`src/rtl/gf_vme_pkg.sv`:
```
// Shared types and constants for the internal VME register-access initiator.
package gf_vme_pkg;

    typedef enum logic [2:0] {
        IDLE    = 3'd0,
        SETUP   = 3'd1,
        STROBE  = 3'd2,
        RELEASE = 3'd3,
        GAP     = 3'd4
    } vmeState_t;

    // Read data reported for an access that was abandoned without an acknowledge
    localparam logic [63:0] GF_VME_RDATA_ERR = '1;

endpackage

```
`src/rtl/gf_vme_cycle_counter.sv`:
```
// Saturating cycle counter with clear/enable; lastCycle flags the MAX-th enabled cycle.
module gf_vme_cycle_counter #(
    parameter int MAX = 2
) (
    input  logic clk,
    input  logic init,
    input  logic clear,
    input  logic enable,
    output logic lastCycle
);

    localparam int W = (MAX > 0) ? $clog2(MAX + 1) : 1;
    localparam logic [W-1:0] TOP  = W'(MAX);
    localparam logic [W-1:0] LAST = W'(MAX - 1);

    logic [W-1:0] count;

    always_ff @(posedge clk) begin
        if (init || clear) begin
            count <= '0;
        end else if (enable && (count != TOP)) begin
            count <= count + 1'b1;
        end
    end

    // count holds completed cycles, so the current enabled cycle is number count+1
    assign lastCycle = enable && (count >= LAST);

endmodule

```
`src/rtl/gf_vme_access_initiator.sv`:
```
// Initiator end of the internal VME register-access interface (request pulse -> access level).
// Optional strobe timeout enabled by defining GF_VME_INIT_TIMEOUT_EN.
module gf_vme_access_initiator
    import gf_vme_pkg::*;
#(
    parameter int ADDR_W         = 16,
    parameter int DATA_W         = 32,
    parameter int HOLD_MIN       = 2,
    parameter int GAP_CYCLES     = 2,
    parameter int TIMEOUT_CYCLES = 255
) (
    input  logic              clk,
    input  logic              init,
    input  logic              reqStart,
    input  logic              reqWrite,
    input  logic [ADDR_W-1:0] reqAddress,
    input  logic [DATA_W-1:0] reqWdata,
    output logic              busy,
    output logic              done,
    output logic              error,
    output logic [DATA_W-1:0] rdata,
    output logic [ADDR_W-1:0] address,
    output logic [DATA_W-1:0] wdata,
    output logic              writeAccess,
    output logic              readAccess,
    input  logic              accessAck,
    input  logic [DATA_W-1:0] accessRdata
);

    if (HOLD_MIN < 1 || GAP_CYCLES < 1 || TIMEOUT_CYCLES < 1) begin : gBadParams
        $error("gf_vme_access_initiator: HOLD_MIN, GAP_CYCLES and TIMEOUT_CYCLES must be >= 1");
    end

    vmeState_t         state;
    vmeState_t         nextState;
    logic              isWrite;
    logic              ackSeen;
    logic              ackNow;
    logic              holdLast;
    logic              gapLast;
    logic              timeoutHit;
    logic              timedOut;
    logic [DATA_W-1:0] rdataCap;

    assign ackNow = (state == STROBE) && (ackSeen || accessAck);

    gf_vme_cycle_counter #(.MAX(HOLD_MIN)) uHoldCnt (
        .clk       (clk),
        .init      (init),
        .clear     (state != STROBE),
        .enable    (state == STROBE),
        .lastCycle (holdLast)
    );

    gf_vme_cycle_counter #(.MAX(GAP_CYCLES)) uGapCnt (
        .clk       (clk),
        .init      (init),
        .clear     (state != GAP),
        .enable    (state == GAP),
        .lastCycle (gapLast)
    );

`ifdef GF_VME_INIT_TIMEOUT_EN
    logic toLast;

    gf_vme_cycle_counter #(.MAX(TIMEOUT_CYCLES)) uToCnt (
        .clk       (clk),
        .init      (init),
        .clear     (state != STROBE),
        .enable    (state == STROBE),
        .lastCycle (toLast)
    );

    // An acknowledge arriving in the final allowed cycle still completes the access
    assign timeoutHit = toLast && !ackNow;

    always_ff @(posedge clk) begin
        if (init) begin
            timedOut <= 1'b0;
            error    <= 1'b0;
        end else begin
            if (state == SETUP) begin
                timedOut <= 1'b0;
            end else if ((state == STROBE) && timeoutHit) begin
                timedOut <= 1'b1;
            end
            error <= (state == RELEASE) && timedOut;
        end
    end
`else
    assign timeoutHit = 1'b0;
    assign timedOut   = 1'b0;
    assign error      = 1'b0;
`endif

    always_comb begin
        nextState = state;
        unique case (state)
            IDLE:    if (reqStart) nextState = SETUP;
            SETUP:   nextState = STROBE;
            STROBE:  if ((ackNow && holdLast) || timeoutHit) nextState = RELEASE;
            RELEASE: nextState = GAP;
            GAP:     if (gapLast) nextState = IDLE;
            default: nextState = IDLE;
        endcase
    end

    // Outputs are registered from the next state so they line up with the state they describe
    always_ff @(posedge clk) begin
        if (init) begin
            state       <= IDLE;
            busy        <= 1'b0;
            done        <= 1'b0;
            writeAccess <= 1'b0;
            readAccess  <= 1'b0;
            address     <= '0;
            wdata       <= '0;
            rdata       <= '0;
            isWrite     <= 1'b0;
            ackSeen     <= 1'b0;
            rdataCap    <= '0;
        end else begin
            state       <= nextState;
            busy        <= (nextState != IDLE);
            done        <= (state == RELEASE);
            writeAccess <= (nextState == STROBE) && isWrite;
            readAccess  <= (nextState == STROBE) && !isWrite;
            ackSeen     <= ackNow;
            if ((state == IDLE) && reqStart) begin
                isWrite <= reqWrite;
                address <= reqAddress;
                wdata   <= reqWdata;
            end
            if ((state == STROBE) && accessAck && !ackSeen && !isWrite) begin
                rdataCap <= accessRdata;
            end
            if ((state == RELEASE) && !isWrite) begin
                rdata <= timedOut ? GF_VME_RDATA_ERR[DATA_W-1:0] : rdataCap;
            end
        end
    end

endmodule
```
`config.mk`:
```
export PLATFORM = ihp-sg13g2
export DESIGN_NAME = gf_vme_access_initiator
export DESIGN_NICKNAME = d
export VERILOG_FILES = /design/src/rtl/gf_vme_pkg.sv /design/src/rtl/gf_vme_cycle_counter.sv /design/src/rtl/gf_vme_access_initiator.sv
export SDC_FILE = /design/constraint.sdc
export NUM_CORES = 1
export LEC_CHECK = 0
export BUFFER_PORTS_ARGS = -buffer_cell sg13g2_buf_4
export CORE_ASPECT_RATIO = 0.9
export CORE_MARGIN = 22
export CORE_UTILIZATION = 53
export CTS_CLUSTER_DIAMETER = 60
export DETAILED_ROUTE_END_ITERATION = 12
export PLACE_DENSITY = 0.82
export SYNTH_ARGS = -nofsm -noshare
export SYNTH_HDL_FRONTEND = slang
export SYNTH_SLANG_ARGS = --single-unit
```
`constraint.sdc`:
```
create_clock -name clk -period 1.3 [get_ports clk]
set_input_delay 0 -clock clk [delete_from_list [all_inputs] [get_ports clk]]
set_output_delay 0 -clock clk [all_outputs]
set_load 0.02 [all_outputs]
```
==> summary by stage, run 1 <==
Min path
The type of the tightest min-delay check is input port to flip-flop. In this run the most critical hold path is launched from reqAddress[4].

Synthesis
Among all flip-flop cells after synthesis, the most frequent one is dfrbpq_1. The count of state elements after synthesis is roughly 130. The top cell type's share of synthesized area is 0.5876.

The post-synthesis instance total is around 570. The yosys synthesis warning count is 1. The count of distinct cell types in the synthesized netlist is 24.

Yosys attributes the largest share of cell area to dfrbpq_1 59%, a21oi_1 7.5%, o21ai_1 7.2%. The cell taking the most area after synthesis is dfrbpq_1. The combined area of all synthesized cells is around 0.010 sq mm. Dividing the synthesized area by the synthesized cell count gives 18.32 sq um.

Of the synthesized area, sequential elements account for 0.5876.

Place
The estimated wirelength of the detail-placed design is 19140 microns. The number of instances in the placed design is 891. The global placement routability congestion is 0.5538. At the placement stage, the worst setup path has a slack of roughly 0.10 ns. The number of input and output port buffers inserted is ~170.

Setup path
In this design, the stage delay of the slowest critical-path cell is 0.23 ns. Along the worst path, the maximum fanout reaches 7. STA classifies the critical path endpoint as a flip-flop. The critical path starts at state[2]. The largest individual stage delay along the critical path comes from the cell dfrbpq_1. The critical path in this run is classified as flip-flop to flip-flop. The worst setup path is launched from a flip-flop.

The signal on the critical path passes through or2_1 > nor4_2 > buf_8 > buf_1 > mux2_1. The data required time of the worst path is 1.54 ns. The worst path arrival time is ~1.5 ns.

The startpoint identified for the worst register-to-register timing path is state[2].

Route
Wire segments on Metal4 add up to 1266 microns in the final route. Once detail routing completed, the nets flagged for antenna violations numbered 0. The vias per cell is roughly 5.6. After detailed routing, the total wire length is 28550 microns. The Metal2 routed wirelength after detailed routing is 16850 microns. The first-pass iteration count of the detailed router is 4.

After detailed routing, the average wire length per cell comes to roughly 28 microns. After detailed routing, the Metal3 layer carries between 10000 and 15000 microns of wire. Detailed routing inserted a total of ~5800 vias. The final routed DRC violation total is 0.

The iteration-0 DRC count of the detailed router is approximately 350.

STA
The clock arrives with slightly above 0.01 ns of skew. Adding up every negative setup slack in the final design gives 0 ns. The clock period minus worst slack is 1.229 ns. Setup repair after global routing left no endpoint under its margin.

Static timing analysis puts the maximum clock frequency at 0.8139 GHz. The final critical-path share of the clock period is 0.9451. Once routing completed, OpenROAD measured the worst setup slack at around 0.071 ns. For the pin with the worst max-slew slack, the measured transition is 0.2351 ns.

The number of setup violations in the final report is 0. The max-fanout violation count is 1. The number of slew-limit violations in the final report is 0.

The hold violation count in the final report was 0. Measured against its own limit, the worst slew margin works out to 0.9062.

GRT
The global router's overall resource usage is 0.1129. The first global-routing pass estimated ~43000 microns of wire. The total overflow reported by the global router is 0. The number of global-route vias before repair is between 5000 and 6000. The initial antenna violation count was 0. The largest net degree at the start of global routing is 17.

Clock tree
CTS saw between 100 and 150 sinks. The clock reaches the later pin of the worst-skew pair after between 0.3 and 0.4 ns. In this run the clock root is driven by a buf_8. Clock tree synthesis inserted a total of 49 buffers. After clock tree synthesis, the clock-pin slew on the worst setup and hold paths is roughly 0.03 ns. TritonCTS built the clock tree. The H-tree was split into 5 levels. The buffer depth of the longest clock path is 3.

Layout
Excluding fillers, the count of instances in the completed layout stands at slightly above 1000. From synthesis to final layout, the design area changed by 62.12%. Measured on the finished design, the core utilization comes to 0.8666.

The final layout contains ~1100 nets. In the final layout, the share of cells above drive strength 1 is 0.2267. Leaving out fill and tap cells, the most frequent cells in the layout are 170 x buf_4, 125 x dfrbpq_1, 125 x tiehi.

The antenna cell count is 0. Leaving out fill and tap cells, the most frequent cell in the layout is buf_4.

Floorplan
The number of tapcells is 0. During I/O placement, the number of pins put on the boundary was 170. The width of the die is 191.8 microns. The total die area is between 0.03 and 0.04 sq mm. The floorplan step defined a core boundary enclosing ~0.019 sq mm.

For this configuration, the core starts out at a cell density of 0.5346. Measured along the y axis, the die boundary spans roughly 180 microns. In this run the core area contains 35 standard-cell rows.

Power and ir drop
The worst voltage drop across the vdd grid is 6008 uV. Summed over all cells, the static leakage comes to around 350 nW. The total power divided by cell area is roughly 690 mW/mm^2.

The design draws between 10 and 15 mW.

Outcome
The final reports fail on fanout limit. The flow ran to the end, but the final reports show violations.

Flow run
Max-cap violations in this run came to 0.
[registers in the layout, summed over array words and instances, names as in the netlist, 2 cells and up]
signal,flops
wdata,32
rdata,32
state,3
uGapCnt.count,2
uHoldCnt.count,2
address,16
rdataCap,32
[cells by family after synthesis]
group / Yosys count / share of synthesized area
simple gates: 174 / 0.1515
compound gates: 170 / 0.1483
flops: 125 / 0.5876
buf+inv: 64 / 0.05275
mux: 32 / 0.05571
xor+xnor: 2 / 0.002786
other cells: 2 / 0.001393
[layer usage]
layer	global-route usage	vias up	share of wire
Metal1	-	2881	-
Metal2	0.3263	2719	0.59
Metal3	0.1443	180	0.37
Metal4	0.003727	0	0.044
Metal5	0	-	0
[critical path, delay by kind of cell (launching register included)]
| kind | cells | cell delay [ns] |
|---|---|---|
| buffers and inverters | 2 | 0.31 |
| flip-flops | 1 | 0.23 |
| multiplexers | 1 | 0.20 |
| AND/OR/NAND/NOR | 2 | 0.36 |
[through the flow]
step                      hold WS [ns]  area [sq um]
after floorplan                 0.1093         11320
after global placement          0.1741         13980
after detailed placement        0.1801         13980
after CTS                       0.1948         16890
after global routing            0.1891         16900
final                           0.2044         16900
[area by class of cell]
type                       instances  area [sq um]
timing repair buffer             345          4589
tie                              126         914.5
multi-input combinational        378          3738
clock buffer                      49          1504
fill                             575          2600
inverter                           2         10.89
clock inverter                     3         16.33
sequential                       125          6124
[path summary, 6_finish.rpt]
path,to,slack (ns),depth (start not counted)
worst min-delay path,address[4],0.20,4
worst max register to register,rdataCap[19],0.07,5
worst min register to register,rdata[21],0.29,2
worst max-delay path,rdataCap[19],0.07,5
[synth_stat cells (2+ instances only)]
library cell,instances
a21oi_1,86
nand2b_1,4
xnor2_1,2
mux2_1,32
inv_1,2
dfrbpq_1,125
buf_1,54
or2_1,5
buf_4,3
nor2_1,7
buf_8,4
nand3_1,81
o21ai_1,83
nand2_1,5
nor2b_1,67
[power by group]
group	switching, mW	total [mW]	internal (mW)
registers	0.0584	5.45	5.39
logic	0.514	1.05	0.540
clock network	1.51	5.16	3.65
total	2.09	11.7	9.58
[timing repair]
action,in CTS,in global routing
endpoints found under the setup margin,0,4
gates resized for setup,0,2
endpoints found under the hold margin,86,0
setup buffers,0,0
hold buffers,85,0
Note: power is estimated with default switching activity, not from simulation.
==> run 2: changes to the inputs <==
--- a/config.mk
+++ b/config.mk
@@ -6,12 +6,13 @@
 export NUM_CORES = 1
 export LEC_CHECK = 0
 export BUFFER_PORTS_ARGS = -buffer_cell sg13g2_buf_4
-export CORE_ASPECT_RATIO = 0.9
+export CORE_ASPECT_RATIO = 1.75
 export CORE_MARGIN = 22
-export CORE_UTILIZATION = 53
+export CORE_UTILIZATION = 35
 export CTS_CLUSTER_DIAMETER = 60
 export DETAILED_ROUTE_END_ITERATION = 12
-export PLACE_DENSITY = 0.82
+export PLACE_DENSITY = 0.57
 export SYNTH_ARGS = -nofsm -noshare
 export SYNTH_HDL_FRONTEND = slang
+export SYNTH_HIERARCHICAL = 1
 export SYNTH_SLANG_ARGS = --single-unit
==> summary by stage, run 2 <==
Clock tree
TritonCTS built the clock tree. The buffer depth of the longest clock path is 3. The clock insertion delay at the later pin of the skew report is between 0.3 and 0.4 ns.

In this run the clock root is driven by a buf_8. The TritonCTS buffer count is ~50. The H-tree was split into 5 levels. The clock transition time at the flip-flop clock pins of the worst setup and hold paths is approximately 0.02 ns. The CTS sink count is between 100 and 150.

GRT
The total overflow reported by the global router is 0. The Metal4 track utilization from global routing is 0. The number of global-route vias before repair came to around 5600. The largest net degree at the start of global routing is 17.

Across every metal layer, demand over resource in global routing totals 0.07225. The Metal2 capacity usage during global routing is 0.1691. The layer flagged by global routing as most heavily used is Metal2. In the global route stage, Metal3 resource usage came out at 0.1247. The initial antenna violation count is 0. The first-pass GRT wire length is about 39000 microns.

Layout
The sequential cell area in the final layout is around 0.0061 sq mm. 0 antenna diodes ended up in the layout. Relative to the synthesized area, the layout overhead comes to 60.69%. The total area of multi-input combinational cells is 0.003852 sq mm. The largest registers in the layout are rdataCap: 32 flops, rdata: 32 flops, wdata: 32 flops. The layout filler cell count is roughly 1500. Leaving out fill and tap cells, the most frequent cell in the layout is buf_4.

The share of post-route cells with drive strength above 1 is 0.2472. The final core utilization is 0.5704. The number of nets in the final layout is 1075.

In the layout the commonest cells are 169 x buf_4, 125 x dfrbpq_1, 125 x tiehi.

Synthesis
In the post-synthesis netlist, the biggest area contributors are dfrbpq_1 58%, mux2_1 11%, nor2b_1 8.8%. The yosys synthesis warning count is 5. The count of state elements after synthesis is between 100 and 150.

The synthesized area divided by synthesized cell count is approximately 20 sq um. The top cell type's share of synthesized area is 0.5826. The count of distinct cell types in the synthesized netlist is 29. The most used flip-flop cell after synthesis is dfrbpq_1. By instance count, the leading cell after synthesis is dfrbpq_1. The share of the Yosys chip area taken by registers is 0.5826. The cell taking the most area after synthesis is dfrbpq_1. Counting every instance in the synthesized netlist gives ~540. The combined area of all synthesized cells is 0.01051 sq mm. After synthesis, the most frequently instantiated cells are 125 x dfrbpq_1, 102 x nor2b_1, 62 x mux2_1.

STA
The clock period could shrink to around 1.2 ns. Setup repair after global routing left no endpoint under its margin. Setup violations remaining at the end of the flow were counted as 0. The tightest slew margin relative to the limit is 0.9123.

The hold violation count in the final report was 0. The max-fanout violation count is 1. The fmax is roughly 0.86 GHz. The slew of the pin with the lowest slew margin is between 0.2 and 0.25 ns.

The setup TNS after final layout is 0 ns. In the finished design, the share of the clock period the worst path needs comes to 0.8908. The number of slew-limit violations in the final report came to 0. On the final layout, the worst clock skew is 0.01068 ns.

Floorplan
The height of the die is approximately 270 microns. The core outline area is between 0.02 and 0.03 sq mm. The floorplan has 60 rows. The number of I/O pins is between 150 and 200. The floorplan step defined a die boundary enclosing 0.04782 sq mm. The number of tapcells is 0. The starting utilization of the core area is 0.3550. The width of the die is 175 microns.

Power and ir drop
The total power consumption of the routed design is approximately 12 mW. The internal power is between 9 and 10 mW. The worst-case IR drop observed on VDD is approximately 6100 uV. The share of total power dissipated in combinational logic is 0.090. Of the total power, the share spent switching nets is 0.1725. The total power divided by cell area is approximately 690 mW/mm^2. The static leakage power is approximately 960 nW. The switching power total is approximately 2.0 mW. The part of the power in registers is 0.471.

Of the total power, the clock network draws 0.439.

Setup path
The worst path arrival time is 1.40 ns. The setup slack of the worst register-to-register path is about 0.14 ns. The worst setup path is captured at a flip-flop. The critical path is of the flip-flop to flip-flop type.

The worst setup path is launched from a flip-flop. Of all nets on the critical path, the largest fanout is 8. STA puts the critical path data required time at ~1.5 ns.

Route
Summing over every cut layer, the via total after detailed routing is roughly 5000. After detailed routing, the number of vias per cell comes to around 5.0. The final routed DRC violation total is 0.

The wire length after detailed routing is ~25000 microns. The iteration-0 DRC count of the detailed router is roughly 130. The count of antenna-violating nets left after detailed routing is 0. Before antenna repair, the detailed router went through 4 iterations. The average routed wire per standard cell is about 25 microns.

Place
Input and output buffers added on the ports amount to ~170. The global placement routability congestion is about 0.62. The wire-length estimate of the detail-placed layout is about 19000 microns.

Min path
The min-delay analysis places its worst path in the category input port to flip-flop.

Outcome
The flow ran to the end, but the final reports show violations. The checks that failed: fanout limit.

Flow run
The max-capacitance violation count is 0.
run 2: path summary, 6_finish.rpt:
| path | depth (start not counted) | end | startpoint |
|---|---|---|---|
| setup / recovery | 5 | rdata[14] | state[1] |
| hold / removal | 4 | wdata[31] | reqWdata[31] |
| setup reg to reg | 5 | rdata[14] | state[1] |
| hold reg to reg | 2 | wdata[23] | wdata[23] |
run 2: power groups by stage:
stage	Combinational [mW]	Clock (mW)	Sequential [mW]
after floorplan	0.405	0	5.55
after global placement	0.865	0	5.51
after detailed placement	0.874	0	5.51
after CTS	1.04	5.18	5.47
after global routing	1.14	5.38	5.48
final	1.05	5.10	5.47
run 2: layer usage:
| metal | vias up | wire length [microns] |
|---|---|---|
| Metal5 | - | 0 |
| Metal4 | 0 | 208 |
| Metal3 | 42 | 12230 |
| Metal2 | 2183 | 12070 |
| Metal1 | 2719 | - |
run 2: kinds of logic (layout without fill, tap and decap cells):
logic type | Yosys count | after routing | synth area share
and+or+nand+nor | 180 | 180 | 0.1609
DFF | 125 | 125 | 0.5826
AOI/OAI and AO/OA | 105 | 105 | 0.09063
muxes | 64 | 64 | 0.1108
buffers and inverters | 57 | 388 | 0.04816
other | 4 | 126 | 0.002762
xor gates and xnor gates | 3 | 3 | 0.004143
run 2: what timing repair did:
action                                  CTS  global route
setup buffers                             0             0
endpoints found under the setup margin    0             0
hold buffers                             85             0
resized for setup                         0             0
endpoints found under the hold margin    87             0
run 2: layout make-up:
class / instances / area share
timing repair buffer: 330 / 0.2633
sequential: 125 / 0.3626
clock buffer: 49 / 0.08905
clock inverter: 3 / 0.0009668
inverter: 6 / 0.001934
multi-input combinational: 352 / 0.2281
tie: 126 / 0.05414
run 2: critical path, cell delays in order (launching register included):
cell and delay, ns:
dfrbpq_1 0.23, nor2b_1 0.20, nand3_1 0.13, buf_4 0.13, buf_1 0.19, mux2_1 0.17
run 2: stage by stage:
step	hold slack, ns	area [sq um]	worst slack (ns)	cells
6_report	0.1949	16890	0.1419	991
5_1_grt	0.1610	16890	0.02492	991
4_1_cts	0.1555	16890	0.1264	991
3_5_place_dp	0.1805	13980	0.1305	854
3_3_place_gp	0.1726	13980	0.1751	854
2_1_floorplan	0.05633	11400	0.1670	660
==> run 3: changes to the inputs <==
--- a/config.mk
+++ b/config.mk
@@ -8,10 +8,10 @@
 export BUFFER_PORTS_ARGS = -buffer_cell sg13g2_buf_4
 export CORE_ASPECT_RATIO = 1.75
 export CORE_MARGIN = 22
-export CORE_UTILIZATION = 35
+export CORE_UTILIZATION = 53
 export CTS_CLUSTER_DIAMETER = 60
 export DETAILED_ROUTE_END_ITERATION = 12
-export PLACE_DENSITY = 0.57
+export PLACE_DENSITY = 0.82
 export SYNTH_ARGS = -nofsm -noshare
 export SYNTH_HDL_FRONTEND = slang
 export SYNTH_HIERARCHICAL = 1
==> summary by stage, run 3 (synthesis results as in run 2) <==
GRT
Across every metal layer, demand over resource in global routing totals 0.1186. The busiest metal layer after global routing is Metal2. The number of global-route vias before repair is slightly below 6000. The initial antenna violation count is 0.

The Metal4 track utilization from global routing is 0.005668. The largest net degree at the start of global routing is 17. The fraction of Metal3 tracks used by global routing is 0.1625. The total overflow reported by the global router is 0. The Metal2 capacity usage during global routing is 0.3266. The first global-routing pass estimated roughly 45000 microns of wire.

Route
The vias per cell is between 5 and 6. After detailed routing, the average wire length per cell comes to between 20 and 30 microns. For this run, design rule violations remaining after detail routing come to 0. The iteration-0 DRC count of the detailed router is a little under 400.

The first-pass iteration count of the detailed router is 5. In this run the remaining antenna-violating nets after routing total 0. The via count is 5661.

After detailed routing, the total wire length is 29840 microns.

Setup path
Data on the critical path is required at its endpoint by 1.55 ns. The startpoint of the most critical register-to-register path is state[1]. The number of buffers and inverters on the critical path is 2. The critical path's top delay family is buffers and inverters. Walking the worst path, the cells encountered are nor2b_2 > nand2_1 > buf_2 > nor3_1 > dlygate4sd3_1. The delay contributed by the slowest stage of the critical path is 0.39 ns. Setup slack on the worst reg-to-reg path comes out at 0.02 ns. The worst path arrival time is 1.53 ns.

The worst setup path is launched from a flip-flop. The depth of the worst register-to-register path is 5. The kind of end point of the critical path is a flip-flop. The top fanout value on the critical path is 5.

The endpoint identified for the worst register-to-register timing path is ackSeen. The worst setup path is of the flip-flop to flip-flop kind. The slowest stage of the critical path belongs to the cell dlygate4sd3_1.

Place
The global placement routability congestion is between 0.5 and 0.6. The placed standard-cell area is roughly 0.014 sq mm. OpenSTA, run right after detailed placement, puts the worst setup slack at around 0.14 ns. The HPWL after detailed placement is between 15000 and 20000 microns. The number of input and output port buffers inserted is between 150 and 200. Once placement completed, the tool counted placed cells totaling between 800 and 900.

Layout
The library cell used most frequently in the layout, excluding fill and tap cells, is buf_4. In the final layout, the share of cells above drive strength 1 is 0.2465. The final core utilization is 0.8631. Leaving out fill and tap cells, the most frequent cells in the layout are 169 x buf_4, 125 x dfrbpq_1, 125 x tiehi.

The antenna cell count is 0. The final standard cell count with taps included and fillers excluded is about 1000. In the final layout, the registers with the most flip-flops are rdataCap: 32 flops, rdata: 32 flops, wdata: 32 flops. The number of nets in the final layout is roughly 1100. Compared with the post-synthesis result, the final layout area differs by 61.35%. The finished layout cell area is between 0.015 and 0.02 sq mm.

Flow run
The max-capacitance violation count is 0.

Clock tree
No sink is reached through more buffers than the 3 on the longest clock path. The clock drives around 130 sinks. Clock latency on the worst-skew pair, taken at its later pin, is between 0.3 and 0.4 ns.

The clock tree from TritonCTS is done. After clock tree synthesis, the clock-pin slew on the worst setup and hold paths is roughly 0.020 ns. In this run the number of H-tree levels came out at 5. The tree is rooted in a buf_8. TritonCTS created 49 clock buffers.

STA
Setup violations remaining at the end of the flow were counted as 0. The tightest slew margin relative to the limit is 0.9112. The largest clock skew in the final design is roughly 0.012 ns. The number of slew-limit violations in the final report is 0. The slew of the pin with the lowest slew margin is roughly 0.22 ns. The post-layout worst setup margin is 0.01757 ns. The hold violation count in the final report is 0. The tightest hold margin is roughly 0.19 ns. The max-fanout violation count is 1. The fmax is 0.7798 GHz. The clock period minus worst slack is around 1.3 ns. The final critical-path share of the clock period is 0.9865. Setup repair after global routing could not meet its margin everywhere.

Power and ir drop
For this design the ratio of total power to cell area is about 690 mW/mm^2. The worst voltage drop across the vdd grid is a little over 7000 uV. The static leakage power is 364.8 nW.

Floorplan
The core region is between 0.015 and 0.02 sq mm. The number of tapcells is 0. The initialized floorplan defines 49 standard-cell rows. The die covers around 0.035 sq mm. The height of the die is roughly 230 microns. The die is 150.5 microns wide.

The starting utilization of the core area is 0.5350. For this design the top-level I/O count stands at 170.

Min path
The endpoint of the worst hold path is wdata[27]. The number of cells on the worst hold path is 4. In this run the most critical hold path is launched from reqWdata[27]. The tightest min-delay check is of the input port to flip-flop type.

Outcome
The run finished, with violations left. The checks that failed: fanout limit.
-- run 3: cell types whose count changed in the layout (fill, tap and decap cells not counted), sizes merged --
cell         delta
buf             +6
dlygate4sd3     +1
-- run 3: final cells by class --
type                       instances  area [sq um]
inverter                           6         32.66
clock buffer                      49          1504
fill                             539          2689
sequential                       125          6124
timing repair buffer             337          4503
multi-input combinational        352          3865
tie                              126         914.5
clock inverter                     3         16.33
-- run 3: how the worst max path moves through the flow --
stage / cells past startpoint / from / end
2_1_floorplan: 8 / state[0] / busy
3_3_place_gp: 5 / state[1] / rdata[1]
3_5_place_dp: 5 / state[1] / rdata[29]
4_1_cts: 5 / state[1] / ackSeen
5_1_grt: 5 / state[1] / ackSeen
6_report: 5 / state[1] / ackSeen
-- run 3: tightest hold or removal path: stages --
cell,delay (ns)
dlygate4sd3_1,0.36
buf_4,0.08
nand3_1,0.03
a21oi_1,0.05
-- run 3: layer usage --
| layer | wire length (microns) | share of wire | up-vias |
|---|---|---|---|
| Metal3 | 12280 | 0.41 | 247 |
| Metal4 | 1405 | 0.047 | 4 |
| Metal1 | - | - | 2728 |
| Metal5 | 18 | 0.00060 | - |
| Metal2 | 16140 | 0.54 | 2682 |
-- run 3: per-stage QoR --
step | setup TNS [ns] | power [mW]
2_1_floorplan | 0 | 5.959
6_report | 0 | 11.73
4_1_cts | 0 | 11.64
3_5_place_dp | 0 | 6.379
3_3_place_gp | 0 | 6.346
5_1_grt | -0.1358 | 12.03
-- run 3: power by group --
group / total, mW / switching (mW) / internal [mW]
Sequential: 5.48 / 0.0685 / 5.41
Clock: 5.13 / 1.48 / 3.65
Combinational: 1.12 / 0.552 / 0.564
-- run 3: timing repair --
item / 4_1_cts / 5_1_grt
gates resized for setup: 0 / 6
setup endpoints to repair: 0 / 19
hold buffers: 86 / 0
setup buffers: 0 / 2
endpoints found under the hold margin: 89 / 0
